File: config.mk
export PLATFORM = ihp-sg13g2
export DESIGN_NAME = hazard_scoreboard
export DESIGN_NICKNAME = d
export VERILOG_FILES = /design/src/rtl/riscv_pipeline_pkg.sv /design/src/rtl/scoreboard_entry.sv /design/src/rtl/hazard_scoreboard.sv
export SDC_FILE = /design/constraint.sdc
export NUM_CORES = 1
export LEC_CHECK = 0
export ABC_AREA = 1
export BUFFER_PORTS_ARGS = -buffer_cell sg13g2_buf_4
export CORE_ASPECT_RATIO = 1.75
export CORE_MARGIN = 20
export CORE_UTILIZATION = 55
export CTS_CLUSTER_SIZE = 8
export DETAILED_ROUTE_END_ITERATION = 10
export PLACE_DENSITY = 0.82
export SYNTH_ARGS = -nofsm -noshare
export SYNTH_HDL_FRONTEND = slang
export SYNTH_SLANG_ARGS = --single-unit
File: constraint.sdc
create_clock -name clock -period 2.76 [get_ports clock]
set_clock_uncertainty 0.2 [all_clocks]
set_input_delay 0.552 -clock clock [delete_from_list [all_inputs] [get_ports clock]]
set_output_delay 0.552 -clock clock [all_outputs]
set_load 0.05 [all_outputs]
File: src/rtl/riscv_pipeline_pkg.sv
// Shared pipeline types and sizing constants for the in-order RISC-V core.
// Producer classes and register-number widths used by the hazard scoreboard.
package riscv_pipeline_pkg;

    typedef enum logic [1:0] {
        OpAlu      = 2'd0,
        OpLoad     = 2'd1,
        OpLong     = 2'd2,
        OpReserved = 2'd3
    } op_class_t;

    localparam int unsigned DEFAULT_REGISTER_COUNT = 32;
    localparam int unsigned REGISTER_NUMBER_WIDTH  = 5;
    localparam int unsigned DELAY_WIDTH            = 2;

endpackage

File: src/rtl/scoreboard_entry.sv
// State for one architectural register: pending bit, forwarding delay and optional long_wait.
// Optional feature macro: SCOREBOARD_LONG_OP_EN (adds long_wait and long_complete).
module scoreboard_entry
    import riscv_pipeline_pkg::*;
#(
    parameter int unsigned LOAD_DELAY = 1
) (
    input  logic      clock,
    input  logic      reset,
    input  logic      issue,
    input  op_class_t issue_op_class,
    input  logic      write_back,
    input  logic      squash,
`ifdef SCOREBOARD_LONG_OP_EN
    input  logic      long_complete,
`endif
    output logic      pending,
    output logic      not_ready
);

    localparam logic [DELAY_WIDTH-1:0] LoadDelay = DELAY_WIDTH'(LOAD_DELAY);

    logic                   pending_q, pending_d;
    logic [DELAY_WIDTH-1:0] delay_q, delay_d;
`ifdef SCOREBOARD_LONG_OP_EN
    logic                   long_wait_q, long_wait_d;
`endif

    // Later assignments win: squash > issue > write back > long_complete > decrement.
    always_comb begin
        pending_d = pending_q;
        delay_d   = (delay_q != '0) ? delay_q - DELAY_WIDTH'(1) : delay_q;
`ifdef SCOREBOARD_LONG_OP_EN
        long_wait_d = long_wait_q;
        if (long_complete) long_wait_d = 1'b0;
`endif
        if (write_back) begin
            pending_d = 1'b0;
            delay_d   = '0;
`ifdef SCOREBOARD_LONG_OP_EN
            long_wait_d = 1'b0;
`endif
        end
        if (issue) begin
            pending_d = 1'b1;
            delay_d   = '0;
`ifdef SCOREBOARD_LONG_OP_EN
            long_wait_d = 1'b0;
`endif
            case (issue_op_class)
                OpLoad: delay_d = LoadDelay;
`ifdef SCOREBOARD_LONG_OP_EN
                OpLong: long_wait_d = 1'b1;
`else
                OpLong: delay_d = LoadDelay;
`endif
                default: ;
            endcase
        end
        if (squash) begin
            pending_d = 1'b0;
            delay_d   = '0;
`ifdef SCOREBOARD_LONG_OP_EN
            long_wait_d = 1'b0;
`endif
        end
    end

    always_ff @(posedge clock or posedge reset) begin
        if (reset) begin
            pending_q <= 1'b0;
            delay_q   <= '0;
`ifdef SCOREBOARD_LONG_OP_EN
            long_wait_q <= 1'b0;
`endif
        end else begin
            pending_q <= pending_d;
            delay_q   <= delay_d;
`ifdef SCOREBOARD_LONG_OP_EN
            long_wait_q <= long_wait_d;
`endif
        end
    end

    assign pending = pending_q;
`ifdef SCOREBOARD_LONG_OP_EN
    assign not_ready = pending_q & ((delay_q != '0) | long_wait_q);
`else
    assign not_ready = pending_q & (delay_q != '0);
`endif

endmodule

File: src/rtl/hazard_scoreboard.sv
// Register-write scoreboard beside decode: tracks in-flight producers, raises operand and WAW stalls.
// Optional feature macro: SCOREBOARD_LONG_OP_EN (LONG producers wait for long_complete).
module hazard_scoreboard
    import riscv_pipeline_pkg::*;
#(
    parameter int unsigned REGISTER_COUNT = riscv_pipeline_pkg::DEFAULT_REGISTER_COUNT,
    parameter int unsigned LOAD_DELAY     = 1
) (
    input  logic                             clock,
    input  logic                             reset,
    input  logic                             issue_valid,
    input  logic                             issue_write_enable,
    input  logic [REGISTER_NUMBER_WIDTH-1:0] issue_destination_register_number,
    input  op_class_t                        issue_op_class,
    input  logic [REGISTER_NUMBER_WIDTH-1:0] register_number_a,
    input  logic [REGISTER_NUMBER_WIDTH-1:0] register_number_b,
    input  logic [REGISTER_NUMBER_WIDTH-1:0] decode_destination_register_number,
    input  logic                             decode_write_enable,
    input  logic                             write_back_valid,
    input  logic [REGISTER_NUMBER_WIDTH-1:0] write_back_destination_register_number,
    input  logic                             squash_valid,
    input  logic [REGISTER_NUMBER_WIDTH-1:0] squash_destination_register_number,
`ifdef SCOREBOARD_LONG_OP_EN
    input  logic                             long_complete,
    input  logic [REGISTER_NUMBER_WIDTH-1:0] long_destination_register_number,
`endif
    output logic                             stall_a,
    output logic                             stall_b,
    output logic                             stall,
    output logic [REGISTER_COUNT-1:0]        pending
);

    logic [REGISTER_COUNT-1:0] not_ready;
    logic                      issue_fire;
    logic                      waw;

    assign issue_fire = issue_valid & issue_write_enable;

    // Register 0 is hardwired: never pending, never stalls.
    assign pending[0]   = 1'b0;
    assign not_ready[0] = 1'b0;

    for (genvar i = 1; i < REGISTER_COUNT; i++) begin : g_entry
        localparam logic [REGISTER_NUMBER_WIDTH-1:0] Index = REGISTER_NUMBER_WIDTH'(i);

        scoreboard_entry #(
            .LOAD_DELAY (LOAD_DELAY)
        ) u_entry (
            .clock          (clock),
            .reset          (reset),
            .issue          (issue_fire && (issue_destination_register_number == Index)),
            .issue_op_class (issue_op_class),
            .write_back     (write_back_valid
                             && (write_back_destination_register_number == Index)),
            .squash         (squash_valid && (squash_destination_register_number == Index)),
`ifdef SCOREBOARD_LONG_OP_EN
            .long_complete  (long_complete && (long_destination_register_number == Index)),
`endif
            .pending        (pending[i]),
            .not_ready      (not_ready[i])
        );
    end

    always_comb begin
        stall_a = not_ready[register_number_a];
        stall_b = not_ready[register_number_b];
        waw     = decode_write_enable & pending[decode_destination_register_number];
        stall   = stall_a | stall_b | waw;
    end

endmodule

==> flow_metrics.tcl, run 1 <==
set metrics [dict create \
    critPathArrivalTime_ns 1.62 \
    antennaDiodeCount 0 \
    grt_pass1_vias 5729 \
    hp-class "flop to flop" \
    fmax_mhz 421.0 \
    core_area_um2 19330 \
    synth_top_cell_area_share 0.4145 \
    fin_cells 964 \
    synthDistinctLibCells 26 \
    finalWeightedCongestion 0.5442 \
    boundaryPins 74 \
    syn_to_final_growth_pct 14.91 \
    ant_nets 0 \
    clkSlewWorstSetupHoldPaths_ns 0.03 \
    ys_seq_area_frac 0.4145 \
    hpwl_um 21850 \
    wl_um 26110 \
    crit_start "register_number_b[2]" \
    endpoint "stall" \
    finalSetupTns_ns 0 \
    hold_viol 0 \
    cts_tree "built" \
    die_x_um 146.9 \
    dpl.cell_count 944 \
    synthTopCellsByArea "dfrbpq_1 41%, nand2_1 10%, nand3_1 8.1%" \
    maxCapViolations 0 \
    reg2reg_from "g_entry[25].u_entry.delay_q[0]" \
    syn_nets 929 \
    syn_area_per_cell_um2 12.35 \
    setup_viol 0 \
    grt_pass1_wl_um 39330 \
    wire_per_inst_um 27.08 \
    io_buffer_count 72 \
    cts_setup_buffers 0 \
    setup.worst_path.end_class "primary output" \
    die-area_um2 33340 \
    firstDrtPassIters 5 \
    initial_utilization 0.5685 \
    synth_seq_cells 93 \
    cts_made_buffers 17 \
    rr_endpoint "g_entry[25].u_entry.delay_q[0]" \
    cts_buffer_depth 2 \
    antenna_found_initial 0 \
    synth.largest_area_cell "dfrbpq_1" \
    syn_inst 890 \
    fillerInstances 1054 \
    drive_gt1_frac 0.1172 \
    worst_slew_pin_slew_ns 0.4742 \
    p_per_area_nw_per_um2 328.7 \
    vias_per_cell 6.483 \
    rsz0062_at_grt "false" \
    grt_start_max_net_pins 17 \
    reg2regPathDepth 2 \
    final_nets 1002 \
    cts.sinks 93 \
    criticalPathCategory "primary input to primary output" \
    finalCriticalPeriod_ns 2.375 \
    slew_headroom 0.8109 \
    drc_errors 0 \
    rrSetupSlack_ns 1.98 \
    violations "fanout limit" \
    slew_viol_final 0 \
    syn_area_um2 10990 \
    cp-start-kind "primary input" \
    die_y_um 227.0 \
    crit_path_max_fanout 7 \
    p_leak_uw 0.4828 \
    root_buffer "buf_8" \
    peakVddDrop_mv 4.426 \
    route.vias.total 6250 \
    status "finished with violations" \
    clk_latency_ns 0.30 \
    required_ns 2.01 \
    ys_warn_count 1 \
    drv_fanout 1 \
    finalCritPeriodShare 0.8606 \
    num_tap_cells 0 \
    drt_iter0_markers 525 \
    cts_hold_buf 0 \
    cts_max_level 4 \
    rows 48 \
    grt_use_total 0.1090 \
    grt-ovfl-total 0 \
    cts_resized 0 \
]
-- state kept, by name, summed over array words and instances (netlist names) --
register / flops
g_entry.u_entry.pending: 31
g_entry.u_entry.delay_q: 62
-- critical path: stages --
cell	delay, ns
buf_4	0.09
buf_1	0.15
nand2_1	0.14
inv_2	0.09
nand2_1	0.06
nor2b_1	0.08
nand2_1	0.04
nand3_1	0.08
nand3_1	0.06
nand2_1	0.09
nand3_1	0.06
buf_4	0.13
-- cell families after synthesis --
kind of cell	after synthesis	synth area share
AO/OA/AOI/OAI	97	0.08299
XOR/XNOR	1	0.001321
buffers and inverters	200	0.1126
flip-flops	93	0.4145
other	1	0.0006603
AND/OR/NAND/NOR	498	0.3879
-- cells in the final DEF, fill, tap and decap left out, types with 16 or more instances in the layout --
cell type and n:
buf_4 72, buf_16 16, buf_1 30, o21ai_1 60, a21oi_1 22, and3_1 18
nand2b_1 19, nand3_1 98, nand2_1 157, nor2_1 88, inv_1 148, dfrbpq_1 93
nor3_1 77, nand3b_1 17
-- report_power, final --
part	total (µW)	switching (µW)	internal [µW]
clock	1270	394	871
sequential	2150	92.0	2060
combinational	735	478	257
-- cell type report --
cell class | instances | area [µm²] | area share
repair buffers | 102 | 1263 | 0.09999
flip-flops and latches | 93 | 4556 | 0.3607
clock buffers | 17 | 749.3 | 0.05933
inverters | 152 | 847.3 | 0.06709
clock inverters | 3 | 16.33 | 0.001293
multi-input cells | 596 | 5191 | 0.4110
tie cells | 1 | 7.258 | 0.0005746
-- metrics by stage --
step	hold WS, ns	power (µW)	utilization	instance area, µm²	worst slack [ns]
5_1_grt	0.09533	4292	0.6532	12630	0.3002
6_report	0.08369	4151	0.6532	12630	0.3849
3_5_place_dp	0.06983	2899	0.6136	11860	0.4128
2_1_floorplan	0.06333	2638	-	10990	0.1953
4_1_cts	0.08802	4172	0.6532	12630	0.4094
3_3_place_gp	0.06861	2892	0.6136	11860	0.4194
-- metal layers --
layer | track usage | wire length, µm | part of all wire
Metal5 | 0 | 51 | 0.0020
Metal3 | 0.1471 | 10300 | 0.39
Metal4 | 0.02064 | 3154 | 0.12
Metal2 | 0.2884 | 12600 | 0.48
-- synth_stat cells --
cell type  number
nor2b_1         7
o21ai_1        60
and3_1         18
dfrbpq_1       93
nor2b_2         3
buf_2           6
inv_4           2
a21oi_1        22
buf_8           1
nand2_1       157
nand2_2         3
buf_1          39
a22oi_1        12
nor3_2          5
inv_2           5
nor2_1         88
nor3_1         77
nor2_2          6
buf_4           2
xor2_1          1
a21o_1          3
inv_1         145
nand3b_1       17
nand3_1        98
nand2b_1       19
tielo           1
-- worst min-delay path by stage --
stage	from	end	slack, ns	depth (start not counted)
after floorplan	g_entry[14].u_entry.delay_q[1]	g_entry[14].u_entry.delay_q[1]	0.06	2
after global placement	g_entry[1].u_entry.delay_q[0]	g_entry[1].u_entry.delay_q[1]	0.07	1
after detailed placement	g_entry[1].u_entry.delay_q[0]	g_entry[1].u_entry.delay_q[1]	0.07	1
after CTS	g_entry[25].u_entry.delay_q[1]	g_entry[25].u_entry.delay_q[1]	0.09	1
after global routing	g_entry[1].u_entry.delay_q[0]	g_entry[1].u_entry.delay_q[1]	0.1	1
final	g_entry[25].u_entry.delay_q[1]	g_entry[25].u_entry.delay_q[1]	0.08	1
No activity file was read; power rests on OpenSTA's default activity.
==> inputs of run 2 (changes only) <==
--- a/config.mk
+++ b/config.mk
@@ -6,7 +6,7 @@
 export NUM_CORES = 1
 export LEC_CHECK = 0
 export ABC_AREA = 1
-export BUFFER_PORTS_ARGS = -buffer_cell sg13g2_buf_4
+export BUFFER_PORTS_ARGS = -buffer_cell sg13g2_buf_1
 export CORE_ASPECT_RATIO = 1.75
 export CORE_MARGIN = 20
 export CORE_UTILIZATION = 55
==> run 2 against run 1 <==
- the run still ends with fanout limit unresolved
- core utilization fell by 2.7 points
- global-route usage shrank 0.18 points
- sequential power about the same
- non-clock buffer count fell by 2
- sequential share of layout area grew 1.6 points
- critical path type unchanged
==> flow_metrics.tcl, run 2 (synthesized netlist as in run 1, its figures left out) <==
set metrics [dict create \
    cts_tree "built" \
    worst_slew_pin_slew_ns 0.4283 \
    drc_errors 0 \
    fmax_mhz 401.2 \
    path_depth 13 \
    largest_reg_flops 62 \
    fin_cells 962 \
    boundaryPins 74 \
    initial_utilization 0.5685 \
    route.vias.total 6234 \
    finalSetupTns_ns 0 \
    cp.buffers_inverters 4 \
    antenna_found_initial 0 \
    crit_chain "buf_1, inv_4, buf_1, nor3_1, nor2_1, nor2_1, nor2_1, nor2_1, nand2_1, nand3_1, nand2_1, nand3_1, buf_1" \
    maxCapViolations 0 \
    drv_fanout 1 \
    core_area_um2 19330 \
    fillerInstances 1080 \
    criticalPathCategory "primary input to primary output" \
    root_buffer "buf_8" \
    total_power_uw 4066 \
    firstDrtPassIters 7 \
    dpl.cell_count 942 \
    reg2regPathDepth 2 \
    cpMaxStageDelayCell "buf_1" \
    grt_pass1_wl_um 38960 \
    antennaDiodeCount 0 \
    vias_per_cell 6.480 \
    die_x_um 146.9 \
    clk_latency_ns 0.30 \
    finalWeightedCongestion 0.5633 \
    hold_viol 0 \
    setup.worst_path.end_class "primary output" \
    finalCritPeriodShare 0.9031 \
    io_buffer_count 72 \
    drt_iter0_markers 635 \
    p_leak_uw 0.4982 \
    num_tap_cells 0 \
    setup_viol 0 \
    clkSlewWorstSetupHoldPaths_ns 0.03 \
    slew_viol_final 0 \
    largest_register "g_entry.u_entry.delay_q" \
    cts_made_buffers 17 \
    die-area_um2 33340 \
    cts_buffer_depth 2 \
    cts_setup_buffers 0 \
    cts_resized 0 \
    required_ns 2.01 \
    p_per_area_nw_per_um2 336.1 \
    cp-start-kind "primary input" \
    cts_hold_buf 0 \
    grt-ovfl-total 0 \
    finalCriticalPeriod_ns 2.492 \
    wl_um 25910 \
    slew_headroom 0.8292 \
    cts_max_level 4 \
    dpl_cell_area_um2 11330 \
    cts.sinks 93 \
    final_nets 1000 \
    critPathTopFamily "simple AND/OR/NAND/NOR gates" \
    worst_slack_ns 0.2675 \
    peakVddDrop_mv 9.436 \
    drive_gt1_frac 0.04574 \
    violations "fanout limit" \
    grt_start_max_net_pins 17 \
    hpwl_um 21640 \
    place_ws_ns 0.3130 \
    finalInstanceArea_um2 12100 \
    hp-class "flop to flop" \
    crit_top_cell "nor2_1" \
    mostFrequentLayoutCell "nand2_1" \
    final_cell_mix "157 x nand2_1, 148 x inv_1, 98 x nand3_1" \
    ant_nets 0 \
    max_stage_delay_ns 0.22 \
    critPathArrivalTime_ns 1.74 \
    rows 48 \
    crit_path_max_fanout 6 \
    syn_to_final_growth_pct 10.07 \
    grt_pass1_vias 5706 \
    status "finished with violations" \
    wire_per_inst_um 26.94 \
    rsz0062_at_grt "false" \
    min_delay_path_depth 1 \
    grt_use_total 0.1072 \
    die_y_um 227.0 \
]
## run 2: final timing paths
| path | startpoint | end | slack, ns |
|---|---|---|---|
| worst min register to register | g_entry[21].u_entry.delay_q[1] | g_entry[21].u_entry.delay_q[1] | 0.08 |
| worst max-delay path | register_number_a[2] | stall | 0.27 |
| worst min-delay path | g_entry[21].u_entry.delay_q[1] | g_entry[21].u_entry.delay_q[1] | 0.08 |
| min in group asynchronous | reset | g_entry[24].u_entry.delay_q[1] | 0.47 |
| worst max register to register | g_entry[25].u_entry.delay_q[0] | g_entry[25].u_entry.delay_q[0] | 1.96 |
| max in group asynchronous | reset | g_entry[6].u_entry.delay_q[0] | 1.34 |
## run 2: cell type report
class                           instances  area [µm²]  share of cell area
Clock buffer                           17       749.3             0.06194
Tie cell                                1       7.258           0.0005999
Timing Repair Buffer                  100       731.2             0.06044
Inverter                              152       847.3             0.07004
Multi-Input combinational cell        596        5191              0.4291
Clock inverter                          3       16.33            0.001350
Sequential cell                        93        4556              0.3766
## run 2: power breakdown
part | internal (µW) | switching [µW]
clock | 870 | 398
sequential | 2060 | 85.9
combinational | 175 | 478
## run 2: per-stage QoR
step	hold slack, ns	utilization
3_3_place_gp	0.07044	0.5861
3_5_place_dp	0.07646	0.5861
6_report	0.08469	0.6258
2_1_floorplan	0.06333	-
4_1_cts	0.08277	0.6258
5_1_grt	0.09548	0.6258
## run 2: layer usage
metal   track usage  vias up  routed length (µm)
Metal2       0.2784     2789               12170
Metal3       0.1481      380               10300
Metal1            -     3054                   -
Metal4      0.02106       11                3397
Metal5            0        -                  50
